--- config.mk ---
export PLATFORM = ihp-sg13g2
export DESIGN_NAME = roic_scan_timing_gen
export DESIGN_NICKNAME = d
export VERILOG_FILES = /design/src/rtl/roic_scan_timing_gen.sv
export SDC_FILE = /design/constraint.sdc
export NUM_CORES = 1
export LEC_CHECK = 0
export BUFFER_PORTS_ARGS = -buffer_cell sg13g2_buf_2
export CORE_MARGIN = 30
export CORE_UTILIZATION = 30
export CTS_BUF_LIST = sg13g2_buf_4 sg13g2_buf_8
export DETAILED_ROUTE_END_ITERATION = 8
export MAX_ROUTING_LAYER = Metal4
export PLACE_DENSITY = 0.54
export SLEW_MARGIN = 20
export SYNTH_ARGS = -nofsm -noshare
export SYNTH_HDL_FRONTEND = slang
export SYNTH_SLANG_ARGS = --single-unit
export TNS_END_PERCENT = 30
--- constraint.sdc ---
create_clock -name fsm_clk -period 2.1 [get_ports fsm_clk]
set_clock_uncertainty 0.15 [all_clocks]
set_input_delay 0 -clock fsm_clk [delete_from_list [all_inputs] [get_ports fsm_clk]]
set_output_delay 0 -clock fsm_clk [all_outputs]
set_load 0.03 [all_outputs]
--- src/rtl/roic_scan_timing_gen.sv ---
// Scan timing generator for the ROIC gate/XAO drivers: a back-bias phase followed by
// one or more flush passes, exposed as row/column counters plus phase indices.
module roic_scan_timing_gen #(
    parameter int CNT_W = 16,
    parameter int REP_W = 4
) (
    input  logic             fsm_clk,
    input  logic             fsm_drv_rst,
    input  logic             scan_start,
    input  logic             scan_abort,
    input  logic [CNT_W-1:0] col_max,
    input  logic [CNT_W-1:0] bb_rows,
    input  logic [CNT_W-1:0] flush_rows,
    input  logic [REP_W-1:0] flush_repeat,
    output logic [CNT_W-1:0] row_cnt,
    output logic [CNT_W-1:0] col_cnt,
    output logic             col_end,
    output logic             fsm_back_bias_index,
    output logic             fsm_flush_index,
    output logic             busy,
    output logic             scan_done,
    output logic [REP_W-1:0] pass_cnt,
    output logic [1:0]       fsm_state
);

    typedef enum logic [1:0] {
        IDLE  = 2'd0,
        BB    = 2'd1,
        FLUSH = 2'd2,
        DONE  = 2'd3
    } state_t;

    localparam logic [CNT_W-1:0] CNT_ONE = {{(CNT_W-1){1'b0}}, 1'b1};
    localparam logic [REP_W-1:0] REP_ONE = {{(REP_W-1){1'b0}}, 1'b1};

    state_t           state;
    logic [CNT_W-1:0] col_max_s;
    logic [CNT_W-1:0] bb_rows_s;
    logic [CNT_W-1:0] flush_rows_s;
    logic [REP_W-1:0] flush_repeat_s;

    logic             active;
    logic [CNT_W-1:0] rows_cur;
    logic             last_row;

    // Row limit of whichever phase is running; only meaningful while active.
    assign active   = (state == BB) || (state == FLUSH);
    assign rows_cur = (state == BB) ? bb_rows_s : flush_rows_s;
    assign last_row = (row_cnt == (rows_cur - CNT_ONE));

    assign col_end             = active && (col_cnt == col_max_s);
    assign fsm_back_bias_index = (state == BB);
    assign fsm_flush_index     = (state == FLUSH);
    assign busy                = (state != IDLE);
    assign scan_done           = (state == DONE);
    assign fsm_state           = state;

    always_ff @(posedge fsm_clk or negedge fsm_drv_rst) begin
        if (!fsm_drv_rst) begin
            state          <= IDLE;
            row_cnt        <= '0;
            col_cnt        <= '0;
            pass_cnt       <= '0;
            col_max_s      <= '0;
            bb_rows_s      <= '0;
            flush_rows_s   <= '0;
            flush_repeat_s <= '0;
        end else if (scan_abort) begin
            state    <= IDLE;
            row_cnt  <= '0;
            col_cnt  <= '0;
            pass_cnt <= '0;
        end else begin
            case (state)
                IDLE: begin
                    if (scan_start) begin
                        col_max_s      <= col_max;
                        bb_rows_s      <= bb_rows;
                        flush_rows_s   <= flush_rows;
                        flush_repeat_s <= flush_repeat;
                        row_cnt        <= '0;
                        col_cnt        <= '0;
                        pass_cnt       <= '0;
                        if (bb_rows != '0)         state <= BB;
                        else if (flush_rows != '0) state <= FLUSH;
                        else                       state <= DONE;
                    end
                end
                BB, FLUSH: begin
                    if (col_end) begin
                        col_cnt <= '0;
                        if (last_row) begin
                            row_cnt <= '0;
                            if (state == BB) begin
                                pass_cnt <= '0;
                                state    <= (flush_rows_s != '0) ? FLUSH : DONE;
                            end else if (pass_cnt != flush_repeat_s) begin
                                // Next flush pass starts with no gap in the index.
                                pass_cnt <= pass_cnt + REP_ONE;
                            end else begin
                                state <= DONE;
                            end
                        end else begin
                            row_cnt <= row_cnt + CNT_ONE;
                        end
                    end else begin
                        col_cnt <= col_cnt + CNT_ONE;
                    end
                end
                DONE: begin
                    state    <= IDLE;
                    pass_cnt <= '0;
                end
                default: state <= IDLE;
            endcase
        end
    end

endmodule

==> results of run 1 <==
[sequential cells by signal, summed over array words and instances, names as in the netlist]
register        flops
flush_repeat_s      4
col_cnt            16
fsm_state           2
col_max_s          16
flush_rows_s       16
pass_cnt            4
row_cnt            16
bb_rows_s          16
[timing repair]
item / 4_1_cts / 5_1_grt
hold buffers: 55 / 0
cloned: 0 / 0
setup endpoints to repair: 13 / 22
pin swaps: 2 / 6
setup buffers: 1 / 4
endpoints found under the hold margin: 58 / 0
gates resized for setup: 3 / 8
[area by class of cell]
| type | instances | area share |
|---|---|---|
| Timing Repair Buffer | 226 | 0.202 |
| Sequential cell | 90 | 0.367 |
| Multi-Input combinational cell | 381 | 0.379 |
| Clock buffer | 17 | 0.0334 |
| Inverter | 23 | 0.0115 |
| Clock inverter | 15 | 0.00680 |
[where the power goes]
part / switching (mW) / internal, mW
clock: 0.456 / 0.611
sequential: 0.140 / 2.62
combinational: 0.403 / 0.509
total: 0.999 / 3.74
[cell families after synthesis]
| logic type | count (synthesis) | synth area share |
|---|---|---|
| xor+xnor | 49 | 0.0751 |
| simple gates | 185 | 0.186 |
| compound gates | 71 | 0.0726 |
| flops | 90 | 0.466 |
| buf+inv | 50 | 0.0546 |
| mux | 76 | 0.146 |
[cells in the final DEF (no fill, tap or decap), drive strengths merged, types with 3 or more instances in the layout]
master       netlist  layout
a21o               3       3
a21oi             26      26
a221oi             3       3
a22oi              3       3
and2              11      11
and4               4       4
buf               27     188
dfrbpq            90      90
dlygate4sd3        0      55
inv               23      38
mux2              76      76
nand2             15      15
nand2b             7       7
nand3             14      14
nand3b             5       5
nand4             18      18
nor2              46      46
nor2b              9       9
nor3              16      16
nor4              17      17
o21ai             36      36
or2               11      11
or3                7       7
or4                3       3
xnor2             36      36
xor2              13      13
[tightest hold or removal path, cell delays in order]
cell	delay, ns
sg13g2_dlygate4sd3_1	0.34
sg13g2_buf_2	0.07
sg13g2_mux2_1	0.08
[routing by layer]
layer / vias up / wire length [microns]
Metal2: 2130 / 12700
Metal4: 0 / 472
Metal1: 2359 / -
Metal5: - / 0
Metal3: 97 / 9730
[through the flow]
| step | area, sq um | worst slack [ns] | util | hold WS [ns] | setup TNS [ns] |
|---|---|---|---|---|---|
| global route | 12000 | -0.0844 | 0.390 | 0.151 | -0.869 |
| detailed placement | 10500 | -0.0791 | 0.342 | 0.0439 | -0.582 |
| global placement | 10500 | -0.0301 | 0.342 | 0.0434 | -0.0423 |
| floorplan | 9490 | -0.0207 | - | -0.0530 | -0.0207 |
| CTS | 11900 | -0.00156 | 0.388 | 0.149 | -0.00156 |
| finish | 12000 | -0.0106 | 0.390 | 0.169 | -0.0106 |
[worst min-delay path by stage]
stage	end	slack, ns	depth (start not counted)
floorplan	bb_rows_s[0]$_DFFE_PN0P_	-0.05	0
global placement	col_max_s[4]$_DFFE_PN0P_	0.04	2
detailed placement	col_max_s[3]$_DFFE_PN0P_	0.04	2
CTS	flush_repeat_s[2]$_DFFE_PN0P_	0.15	3
global route	flush_repeat_s[3]$_DFFE_PN0P_	0.15	3
finish	flush_repeat_s[2]$_DFFE_PN0P_	0.17	3
==> metrics.txt, run 1 <==
# TYPE chip_impl_metric gauge
chip_impl_info{name="run_status",value="complete, but fails checks"} 1
chip_impl_info{name="failed_checks",value="max-fanout violations, negative setup slack"} 1
chip_impl_metric{name="wl_per_cell",unit="microns"} 30.5
chip_impl_info{name="crit_slowest_cell",value="sg13g2_a221oi_1"} 1
chip_impl_metric{name="initial_antenna_violation_count",unit=""} 0
chip_impl_metric{name="drv_cap",unit=""} 0
chip_impl_info{name="ys_top_cells_by_area",value="sg13g2_dfrbpq_1 (47%), sg13g2_mux2_1 (14%), sg13g2_xnor2_1 (5.5%), sg13g2_nor2_1 (3.5%), sg13g2_o21ai_1 (3.5%)"} 1
chip_impl_metric{name="globalRoutemetal3Util",unit=""} 0.0832
chip_impl_info{name="synthFlopType",value="sg13g2_dfrbpq_1"} 1
chip_impl_metric{name="syn-num-nets",unit=""} 577
chip_impl_info{name="clock_tree_from_tritoncts",value="built"} 1
chip_impl_metric{name="cts_inserted_buffers",unit=""} 17
chip_impl_metric{name="die_height",unit="microns"} 238
chip_impl_metric{name="cp.arrival",unit="ns"} 2.08
chip_impl_metric{name="max_fanout_violation_count",unit=""} 1
chip_impl_metric{name="ys_warn_count",unit=""} 1
chip_impl_metric{name="cts-htree-levels",unit=""} 4
chip_impl_metric{name="final-instance-count-excl-fill",unit=""} 752
chip_impl_info{name="crit_type",value="reg2reg"} 1
chip_impl_metric{name="register_to_register_setup_slack",unit="ns"} -0.01
chip_impl_metric{name="drc",unit=""} 0
chip_impl_info{name="grt_setup_unrepaired",value="yes"} 1
chip_impl_metric{name="vias_in_the_first_global_route",unit=""} 4825
chip_impl_metric{name="globalplace.congestion",unit=""} 0.645
chip_impl_info{name="family_with_the_most_delay_on_the_worst_path",value="simple AND/OR/NAND/NOR gates"} 1
chip_impl_metric{name="insertion_delay",unit="ns"} 0.24
chip_impl_metric{name="grt_first_pass_wirelength",unit="microns"} 34400
chip_impl_metric{name="synth.lib_cells_used.distinct",unit=""} 37
chip_impl_metric{name="tapCellCount",unit=""} 0
chip_impl_metric{name="pd_cells",unit="nW/um^2"} 395
chip_impl_metric{name="critPathRequiredTime",unit="ns"} 2.07
chip_impl_metric{name="finalWorstPathRequiredPeriod",unit="ns"} 2.11
chip_impl_metric{name="synthToLayoutAreaGrowth",unit="%"} 26.9
chip_impl_metric{name="setup_viol_count_final",unit=""} 1
chip_impl_metric{name="gr-usage-metal4",unit=""} 0
chip_impl_metric{name="cts_buffer_depth",unit=""} 2
chip_impl_metric{name="crit_path_max_incr_delay",unit="ns"} 0.22
chip_impl_metric{name="grt_util_overall",unit=""} 0.0742
chip_impl_metric{name="syn_avg_cell_area",unit="sq um"} 18.2
chip_impl_metric{name="finalCritPeriodShare",unit=""} 1.01
chip_impl_metric{name="floorplan.initialDensity",unit=""} 0.307
chip_impl_metric{name="register_area",unit="sq um"} 4410
chip_impl_info{name="synth.most_common_cell",value="sg13g2_dfrbpq_1"} 1
chip_impl_metric{name="slew-limit-headroom",unit=""} 0.874
chip_impl_metric{name="yosysTopAreaCellShare",unit=""} 0.466
chip_impl_metric{name="core-area",unit="sq um"} 30800
chip_impl_metric{name="hold_viol_final",unit=""} 0
chip_impl_metric{name="dr.first_iter.drc_count",unit=""} 238
chip_impl_info{name="timing.rr.end",value="fsm_state[0]$_DFFE_PN0P_"} 1
chip_impl_metric{name="ys_seq_elements",unit=""} 90
chip_impl_metric{name="clk_transition_reported_paths",unit="ns"} 0.03
chip_impl_info{name="setup.worst_path.start",value="fsm_state[1]$_DFFE_PN0P_"} 1
chip_impl_metric{name="total_leakage_power",unit="nW"} 1250
chip_impl_metric{name="std_cell_rows",unit=""} 46
chip_impl_metric{name="drt.antenna.violating_nets",unit=""} 0
chip_impl_metric{name="first_pass_iters",unit=""} 4
chip_impl_info{name="cts.root.buffer_cell",value="sg13g2_buf_8"} 1
chip_impl_metric{name="worst_slack",unit="ns"} -0.0106
chip_impl_metric{name="place.port_buffers",unit=""} 98
chip_impl_metric{name="maxSlewViolCount",unit=""} 0
chip_impl_metric{name="die_width",unit="microns"} 238
chip_impl_metric{name="worstPathBufferInverterCount",unit=""} 3
chip_impl_info{name="synth.cells.most_frequent",value="sg13g2_dfrbpq_1 (90), sg13g2_mux2_1 (74), sg13g2_nor2_1 (45)"} 1
chip_impl_metric{name="multi_input_comb_area",unit="sq um"} 4550
chip_impl_info{name="netlist.top_cell.by_area",value="sg13g2_dfrbpq_1"} 1
chip_impl_info{name="worst_hold_launch",value="flush_repeat[2]"} 1
chip_impl_info{name="end_kind",value="flip-flop"} 1
chip_impl_info{name="critical_path_launch_point_type",value="flip-flop"} 1
chip_impl_metric{name="ff2ff_path_depth",unit=""} 12
chip_impl_metric{name="dp.cells",unit=""} 660
chip_impl_metric{name="timing.critical_path.depth",unit=""} 12
chip_impl_metric{name="power.total",unit="mW"} 4.74
chip_impl_metric{name="pin_count_of_the_biggest_net_entering_global_routing",unit=""} 17
chip_impl_metric{name="worst_pin_slew",unit="ns"} 0.316
chip_impl_metric{name="layout-drive-gt1-share",unit=""} 0.197
chip_impl_metric{name="grt_overflow_total",unit=""} 0
chip_impl_metric{name="num-fill-cells",unit=""} 1912
chip_impl_metric{name="syn-instance-count",unit=""} 521
chip_impl_metric{name="synth-seq-area-share",unit=""} 0.466
chip_impl_metric{name="n_antenna_cell",unit=""} 0
chip_impl_metric{name="syn-cell-area",unit="sq um"} 9470
chip_impl_metric{name="finish.net_count",unit=""} 795
chip_impl_metric{name="drt-total-wl",unit="microns"} 22900
chip_impl_info{name="timing.rr.start",value="fsm_state[1]$_DFFE_PN0P_"} 1
chip_impl_metric{name="clock_sink_count",unit=""} 90
chip_impl_info{name="hp-class",value="in2reg"} 1
chip_impl_metric{name="peakVddDrop",unit="V"} 0.00497
chip_impl_metric{name="floorplan.io_pins",unit=""} 99
chip_impl_info{name="top_usage_layer",value="Metal2"} 1
chip_impl_metric{name="metal2_usage",unit=""} 0.137
chip_impl_metric{name="clock.fmax",unit="GHz"} 0.474
chip_impl_metric{name="routed-via-count",unit=""} 4586
chip_impl_metric{name="crit_fanout",unit=""} 7
chip_impl_metric{name="dieArea",unit="sq um"} 56500
chip_impl_metric{name="route.detailed.vias_per_inst",unit=""} 6.10
chip_impl_info{name="crit_path_cell_trace",value="nand2b_2 -> inv_8 -> mux2_1 -> or4_1 -> buf_2 -> xor2_1 -> nand3_1 -> a221oi_1 -> nand3_1 -> buf_4 -> mux2_1 -> a21o_1"} 1
chip_impl_metric{name="place_hpwl",unit="microns"} 18300
chip_impl_info{name="critPathCapture",value="fsm_state[0]$_DFFE_PN0P_"} 1
Note: power is estimated with default switching activity, not from simulation.
==> inputs of run 2 (changes only) <==
--- a/config.mk
+++ b/config.mk
@@ -13,4 +13,5 @@
 export MAX_ROUTING_LAYER = Metal4
 export PLACE_DENSITY = 0.54
+export REMOVE_ABC_BUFFERS = 1
 export SLEW_MARGIN = 20
 export SYNTH_ARGS = -nofsm -noshare
==> constraint.sdc (replaced) <==
create_clock -name fsm_clk -period 2.1 [get_ports fsm_clk]
set_clock_uncertainty 0.15 [all_clocks]
set_input_delay 0.105 -clock fsm_clk [delete_from_list [all_inputs] [get_ports fsm_clk]]
set_output_delay 0.105 -clock fsm_clk [all_outputs]
set_load 0.03 [all_outputs]
==> run 2 against run 1 <==
The flow finishes with violations (max-fanout violations). Via count fell by 3.4%. Register-to-register slack improved by 0.06 ns. First-iteration DRC count fell by 41%. Final cell count fell by 1.9%. Combinational power fell by 2.4%. Final area fell by 0.97%. Sequential share of layout area rose by 0.33 points. Clock power barely moved. Utilization fell by 0.38 points. Die area did not move. Global-route usage fell by 0.28 points. Count of clock-buffer cells in the layout did not move. Largest cell class unchanged.
==> metrics.txt, run 2 (same netlist as run 1, synthesis figures left out) <==
# TYPE chip_impl_metric gauge
chip_impl_metric{name="globalplace.congestion",unit=""} 0.681
chip_impl_metric{name="wl_per_cell",unit="microns"} 29.8
chip_impl_metric{name="grt_util_overall",unit=""} 0.0715
chip_impl_metric{name="dpl_worst_slack",unit="ns"} -0.0416
chip_impl_metric{name="tapCellCount",unit=""} 0
chip_impl_metric{name="pin_count_of_the_biggest_net_entering_global_routing",unit=""} 17
chip_impl_metric{name="grt_overflow_total",unit=""} 0
chip_impl_info{name="crit_path_cell_trace",value="or4_1 -> mux2_2 -> or4_1 -> buf_2 -> xor2_1 -> nand3_1 -> a221oi_1 -> nand3_1 -> buf_4 -> mux2_1 -> a21o_1"} 1
chip_impl_metric{name="first_pass_iters",unit=""} 4
chip_impl_metric{name="die_width",unit="microns"} 238
chip_impl_info{name="most_common_cell_after_layout_fill_and_taps_aside",value="sg13g2_buf_2"} 1
chip_impl_metric{name="place.port_buffers",unit=""} 98
chip_impl_metric{name="drv_cap",unit=""} 0
chip_impl_metric{name="cell_internal_pwr",unit="mW"} 3.72
chip_impl_metric{name="n_antenna_cell",unit=""} 0
chip_impl_metric{name="layout-drive-gt1-share",unit=""} 0.196
chip_impl_info{name="family_with_the_most_delay_on_the_worst_path",value="simple AND/OR/NAND/NOR gates"} 1
chip_impl_info{name="failed_checks",value="max-fanout violations"} 1
chip_impl_info{name="critical_path_launch_point_type",value="flip-flop"} 1
chip_impl_metric{name="insertion_delay",unit="ns"} 0.24
chip_impl_metric{name="setup_viol_count_final",unit=""} 0
chip_impl_metric{name="vias_in_the_first_global_route",unit=""} 4809
chip_impl_metric{name="critPathRequiredTime",unit="ns"} 2.07
chip_impl_metric{name="worst_pin_slew",unit="ns"} 0.293
chip_impl_metric{name="route.metal3.wl",unit="microns"} 10600
chip_impl_metric{name="max_fanout_violation_count",unit=""} 1
chip_impl_info{name="hp-class",value="in2reg"} 1
chip_impl_metric{name="std_cell_rows",unit=""} 46
chip_impl_metric{name="worstPathBufferInverterCount",unit=""} 2
chip_impl_metric{name="cp.arrival",unit="ns"} 2.02
chip_impl_info{name="cts.root.buffer_cell",value="sg13g2_buf_8"} 1
chip_impl_metric{name="total_leakage_power",unit="nW"} 1250
chip_impl_metric{name="cts_inserted_buffers",unit=""} 17
chip_impl_metric{name="switching_power",unit="mW"} 0.970
chip_impl_metric{name="route.detailed.vias_per_inst",unit=""} 6.00
chip_impl_metric{name="cts-htree-levels",unit=""} 4
chip_impl_metric{name="drc",unit=""} 0
chip_impl_metric{name="final_core_util",unit=""} 0.386
chip_impl_metric{name="cts_buffer_depth",unit=""} 2
chip_impl_metric{name="clock.fmax",unit="GHz"} 0.488
chip_impl_metric{name="power.share.switching",unit=""} 0.207
chip_impl_metric{name="place_hpwl",unit="microns"} 17900
chip_impl_info{name="end_kind",value="flip-flop"} 1
chip_impl_info{name="grt_setup_unrepaired",value="yes"} 1
chip_impl_metric{name="power_frac_clock",unit=""} 0.223
chip_impl_metric{name="clk_transition_reported_paths",unit="ns"} 0.03
chip_impl_metric{name="crit_path_max_incr_delay",unit="ns"} 0.23
chip_impl_metric{name="grt_first_pass_wirelength",unit="microns"} 33500
chip_impl_metric{name="hold_viol_final",unit=""} 0
chip_impl_metric{name="routed-via-count",unit=""} 4430
chip_impl_metric{name="floorplan.initialDensity",unit=""} 0.307
chip_impl_metric{name="finalCritPeriodShare",unit=""} 0.975
chip_impl_metric{name="maxSlewViolCount",unit=""} 0
chip_impl_metric{name="finalWorstPathRequiredPeriod",unit="ns"} 2.05
chip_impl_metric{name="drt-total-wl",unit="microns"} 22000
chip_impl_metric{name="crit_fanout",unit=""} 6
chip_impl_metric{name="worst_slack",unit="ns"} 0.0521
chip_impl_metric{name="sum_of_routed_wire_segments_on_metal2",unit="microns"} 11000
chip_impl_metric{name="synthToLayoutAreaGrowth",unit="%"} 25.6
chip_impl_metric{name="floorplan.io_pins",unit=""} 99
chip_impl_metric{name="initial_antenna_violation_count",unit=""} 0
chip_impl_metric{name="clock_sink_count",unit=""} 90
chip_impl_metric{name="die_height",unit="microns"} 238
chip_impl_metric{name="core-area",unit="sq um"} 30800
chip_impl_info{name="crit_slowest_cell",value="sg13g2_a221oi_1"} 1
chip_impl_metric{name="pd_cells",unit="nW/um^2"} 394
chip_impl_metric{name="seqPwrFrac",unit=""} 0.587
chip_impl_metric{name="dr.first_iter.drc_count",unit=""} 140
chip_impl_metric{name="drt.antenna.violating_nets",unit=""} 0
chip_impl_metric{name="finish.net_count",unit=""} 790
chip_impl_info{name="crit_type",value="reg2reg"} 1
chip_impl_metric{name="dieArea",unit="sq um"} 56500
chip_impl_info{name="clock_tree_from_tritoncts",value="built"} 1
chip_impl_metric{name="metal4_wirelength",unit="microns"} 368
chip_impl_info{name="final_cell_mix",value="sg13g2_buf_2 (110), sg13g2_dfrbpq_1 (90), sg13g2_mux2_1 (74)"} 1
chip_impl_info{name="run_status",value="complete, but fails checks"} 1
chip_impl_metric{name="slew-limit-headroom",unit=""} 0.883
chip_impl_metric{name="power.share.combinational",unit=""} 0.190
chip_impl_metric{name="peakVddDrop",unit="V"} 0.00428
-- run 2: changes by cell type in the layout (fill, tap and decap cells not counted), sizes merged --
cell | previous run | this run
dlygate4sd3 | 55 | 54
buf | 188 | 184
inv | 38 | 29
-- run 2: worst paths after layout --
kind	start	endpoint	slack (ns)	depth (start not counted)
worst max register to register	bb_rows_s[2]$_DFFE_PN0P_	fsm_state[0]$_DFFE_PN0P_	0.05	11
worst min-delay path	scan_start	fsm_state[0]$_DFFE_PN0P_	0.10	4
worst min register to register	col_max_s[4]$_DFFE_PN0P_	col_max_s[4]$_DFFE_PN0P_	0.17	1
min in group asynchronous	fsm_drv_rst	col_cnt[11]$_DFFE_PN0P_	0.35	2
max in group asynchronous	fsm_drv_rst	flush_rows_s[8]$_DFFE_PN0P_	0.83	5
worst max-delay path	bb_rows_s[2]$_DFFE_PN0P_	fsm_state[0]$_DFFE_PN0P_	0.05	11
-- run 2: worst reg2reg max path: stages, from the launching register on --
cell	delay, ns
sg13g2_dfrbpq_1	0.20
sg13g2_or4_1	0.21
sg13g2_mux2_2	0.16
sg13g2_or4_1	0.22
sg13g2_buf_2	0.11
sg13g2_xor2_1	0.09
sg13g2_nand3_1	0.09
sg13g2_a221oi_1	0.23
sg13g2_nand3_1	0.13
sg13g2_buf_4	0.12
sg13g2_mux2_1	0.13
sg13g2_a21o_1	0.10
-- run 2: what timing repair did --
| action | 4_1_cts | 5_1_grt |
|---|---|---|
| setup buffers | 3 | 2 |
| pin swaps | 4 | 5 |
| endpoints found under the hold margin | 55 | 0 |
| cloned | 0 | 0 |
| gates resized for setup | 3 | 7 |
| hold buffers | 54 | 0 |
| setup endpoints to repair | 17 | 24 |
-- run 2: stage by stage --
| step | std cells | hold slack (ns) | total power, mW | setup TNS (ns) | cell area (sq um) |
|---|---|---|---|---|---|
| after floorplan | 494 | 0.00778 | 3.31 | -25.34 | 9090 |
| after global placement | 656 | 0.151 | 3.57 | -0.00277 | 10500 |
| after CTS | 736 | 0.0569 | 4.71 | 0 | 11800 |
| final | 738 | 0.102 | 4.69 | 0 | 11900 |
| after detailed placement | 656 | 0.150 | 3.59 | -0.262 | 10500 |
| after global routing | 738 | 0.0789 | 4.88 | -1.16 | 11900 |
-- run 2: layout make-up --
cell class              count  area, sq um
fillers                  1951        18900
inverters                  23          138
multi-input cells         381         4570
repair buffers            221         2350
clock buffers              17          401
clock inverters             6         32.7
flip-flops and latches     90         4410
-- run 2: metal layers --
metal   global-route usage  part of all wire  vias to the layer above
Metal2               0.119              0.50                     2036
Metal3              0.0902              0.48                       67
Metal4                   0             0.017                        0
Metal1                   -                 -                     2327
Metal5                   -                 0                        -
-- run 2: power by group through the flow --
stage	Sequential [mW]	Combinational, mW	Clock [mW]
finish	2.75	0.890	1.05
global route	2.78	0.970	1.13
CTS	2.76	0.879	1.07
detailed placement	2.78	0.809	0
global placement	2.77	0.794	0
floorplan	2.75	0.561	0
==> inputs of run 3 (changes only) <==
Settings changed: CORE_UTILIZATION 30 to 50, PLACE_DENSITY 0.54 to 0.8.
==> run 3 against run 2 <==
The flow finishes with violations (max-fanout violations, negative setup slack). Maximum frequency is 2.5% lower. Routed wire length shrank 0.46%. Clock power about the same. First-iteration DRC count rose by 140%. Via count rose by 5.5%. Largest cell class unchanged.
==> metrics.txt, run 3 (same netlist as run 1, synthesis figures left out) <==
# TYPE chip_impl_metric gauge
chip_impl_metric{name="finalWorstPathRequiredPeriod",unit="ns"} 2.10
chip_impl_metric{name="floorplan.io_pins",unit=""} 99
chip_impl_metric{name="route.detailed.vias_per_inst",unit=""} 6.30
chip_impl_metric{name="first_pass_iters",unit=""} 4
chip_impl_metric{name="clock_sink_count",unit=""} 90
chip_impl_metric{name="final_cell_area",unit="sq um"} 11900
chip_impl_info{name="final_cell_mix",value="sg13g2_buf_2 (109), sg13g2_dfrbpq_1 (89), sg13g2_mux2_1 (73)"} 1
chip_impl_metric{name="crit_fanout",unit=""} 6
chip_impl_metric{name="dpl_worst_slack",unit="ns"} -0.0735
chip_impl_metric{name="routed-via-count",unit=""} 4673
chip_impl_metric{name="die_height",unit="microns"} 198
chip_impl_metric{name="grt_util_overall",unit=""} 0.104
chip_impl_metric{name="drc",unit=""} 0
chip_impl_metric{name="cp.arrival",unit="ns"} 2.18
chip_impl_metric{name="tapCellCount",unit=""} 0
chip_impl_info{name="most_common_cell_after_layout_fill_and_taps_aside",value="sg13g2_buf_2"} 1
chip_impl_metric{name="max_fanout_violation_count",unit=""} 1
chip_impl_metric{name="die_width",unit="microns"} 198
chip_impl_info{name="end_kind",value="flip-flop"} 1
chip_impl_metric{name="initial_antenna_violation_count",unit=""} 0
chip_impl_metric{name="worst_slack",unit="ns"} -0.000114
chip_impl_metric{name="cts_buffer_depth",unit=""} 2
chip_impl_info{name="hp-class",value="in2reg"} 1
chip_impl_metric{name="drv_cap",unit=""} 0
chip_impl_metric{name="wl_per_cell",unit="microns"} 29.5
chip_impl_metric{name="std_cell_rows",unit=""} 36
chip_impl_info{name="failed_checks",value="max-fanout violations, negative setup slack"} 1
chip_impl_metric{name="cts-htree-levels",unit=""} 4
chip_impl_metric{name="pin_count_of_the_biggest_net_entering_global_routing",unit=""} 17
chip_impl_metric{name="vias_in_the_first_global_route",unit=""} 4758
chip_impl_info{name="run_status",value="complete, but fails checks"} 1
chip_impl_metric{name="synthToLayoutAreaGrowth",unit="%"} 26.2
chip_impl_metric{name="critPathRequiredTime",unit="ns"} 2.18
chip_impl_metric{name="floorplan.initialDensity",unit=""} 0.507
chip_impl_metric{name="dpl-instance-area",unit="sq um"} 10400
chip_impl_metric{name="finalCritPeriodShare",unit=""} 1.00
chip_impl_metric{name="layout-drive-gt1-share",unit=""} 0.204
chip_impl_info{name="crit_type",value="reg2reg"} 1
chip_impl_info{name="grt_setup_unrepaired",value="yes"} 1
chip_impl_metric{name="dr.first_iter.drc_count",unit=""} 334
chip_impl_metric{name="place.port_buffers",unit=""} 98
chip_impl_metric{name="drt-total-wl",unit="microns"} 21900
chip_impl_metric{name="grt_first_pass_wirelength",unit="microns"} 33400
chip_impl_metric{name="setup_viol_count_final",unit=""} 1
chip_impl_metric{name="finish.net_count",unit=""} 794
chip_impl_metric{name="clk_transition_reported_paths",unit="ns"} 0.04
chip_impl_metric{name="total_leakage_power",unit="nW"} 524
chip_impl_metric{name="clock.fmax",unit="GHz"} 0.476
chip_impl_metric{name="grt_overflow_total",unit=""} 0
chip_impl_metric{name="insertion_delay",unit="ns"} 0.34
chip_impl_metric{name="core-area",unit="sq um"} 18700
chip_impl_metric{name="cts_inserted_buffers",unit=""} 17
chip_impl_metric{name="worst_pin_slew",unit="ns"} 0.316
chip_impl_info{name="clock_tree_from_tritoncts",value="built"} 1
chip_impl_info{name="cts.root.buffer_cell",value="sg13g2_buf_4"} 1
chip_impl_metric{name="globalplace.congestion",unit=""} 0.689
chip_impl_metric{name="n_antenna_cell",unit=""} 0
chip_impl_metric{name="hold_viol_final",unit=""} 0
chip_impl_metric{name="pd_cells",unit="nW/um^2"} 391
chip_impl_metric{name="dieArea",unit="sq um"} 39000
chip_impl_metric{name="drt.antenna.violating_nets",unit=""} 0
chip_impl_metric{name="slew-limit-headroom",unit=""} 0.874
chip_impl_info{name="critical_path_launch_point_type",value="flip-flop"} 1
chip_impl_metric{name="peakVddDrop",unit="V"} 0.00428
chip_impl_metric{name="maxSlewViolCount",unit=""} 0
chip_impl_metric{name="place_hpwl",unit="microns"} 16500
chip_impl_metric{name="final_core_util",unit=""} 0.639
==> run 3: power breakdown <==
part	total (mW)	switching [mW]	internal [mW]
Clock	1.03	0.444	0.584
Combinational	0.898	0.397	0.501
Sequential	2.75	0.131	2.62
==> run 3: path summary, 6_finish.rpt <==
kind | from | to | slack (ns) | depth (start not counted)
worst min-delay path | col_max[14] | col_max_s[14]$_DFFE_PN0P_ | 0.17 | 3
worst max-delay path | fsm_state[1]$_DFFE_PN0P_ | fsm_state[0]$_DFFE_PN0P_ | -0.0001 | 13
min in group asynchronous | fsm_drv_rst | bb_rows_s[13]$_DFFE_PN0P_ | 0.19 | 2
worst max register to register | fsm_state[1]$_DFFE_PN0P_ | fsm_state[0]$_DFFE_PN0P_ | -0.0001 | 13
worst min register to register | col_cnt[9]$_DFFE_PN0P_ | col_cnt[9]$_DFFE_PN0P_ | 0.18 | 2
max in group asynchronous | fsm_drv_rst | flush_rows_s[0]$_DFFE_PN0P_ | 0.96 | 5
==> run 3: final cells by class <==
cell class	instances	area, sq um
fillers	843	6740
multi-input cells	381	4580
flip-flops and latches	90	4410
repair buffers	225	2380
clock buffers	17	392
inverters	23	140
clock inverters	6	32.7
==> run 3: worst max-delay path, cell delays in order, from the launching register on <==
cell and delay, ns:
sg13g2_dfrbpq_1 0.18, sg13g2_nand2b_2 0.18, sg13g2_inv_8 0.05, sg13g2_mux2_2 0.19, sg13g2_or4_1 0.25, sg13g2_buf_8 0.10, sg13g2_xor2_1 0.08, sg13g2_nand3_1 0.09
sg13g2_a221oi_1 0.16, sg13g2_buf_2 0.12, sg13g2_nand3_1 0.07, sg13g2_buf_2 0.13, sg13g2_mux2_1 0.14, sg13g2_a21o_1 0.11
==> run 3: layer usage <==
metal | wire length [microns] | vias to the layer above | global-route usage | part of all wire
Metal1 | - | 2346 | - | -
Metal2 | 11100 | 2193 | 0.181 | 0.51
Metal3 | 9890 | 134 | 0.120 | 0.45
Metal4 | 905 | 0 | 0.00453 | 0.041
Metal5 | 0 | - | - | 0
==> run 3: timing repair <==
action | CTS | global route
endpoints found under the hold margin | 64 | 0
endpoints found under the setup margin | 17 | 20
gates resized for setup | 3 | 17
hold buffers | 55 | 0
setup buffers | 4 | 7
pin swaps | 2 | 12
==> run 3: through the flow <==
step | cells | hold slack, ns | setup TNS (ns) | total power [mW]
floorplan | 494 | 0.00778 | -25.34 | 3.31
global placement | 653 | 0.149 | -0.0150 | 3.53
detailed placement | 653 | 0.150 | -0.446 | 3.57
CTS | 735 | 0.156 | 0 | 4.65
global route | 742 | 0.143 | -1.16 | 4.84
finish | 742 | 0.171 | -0.000114 | 4.68
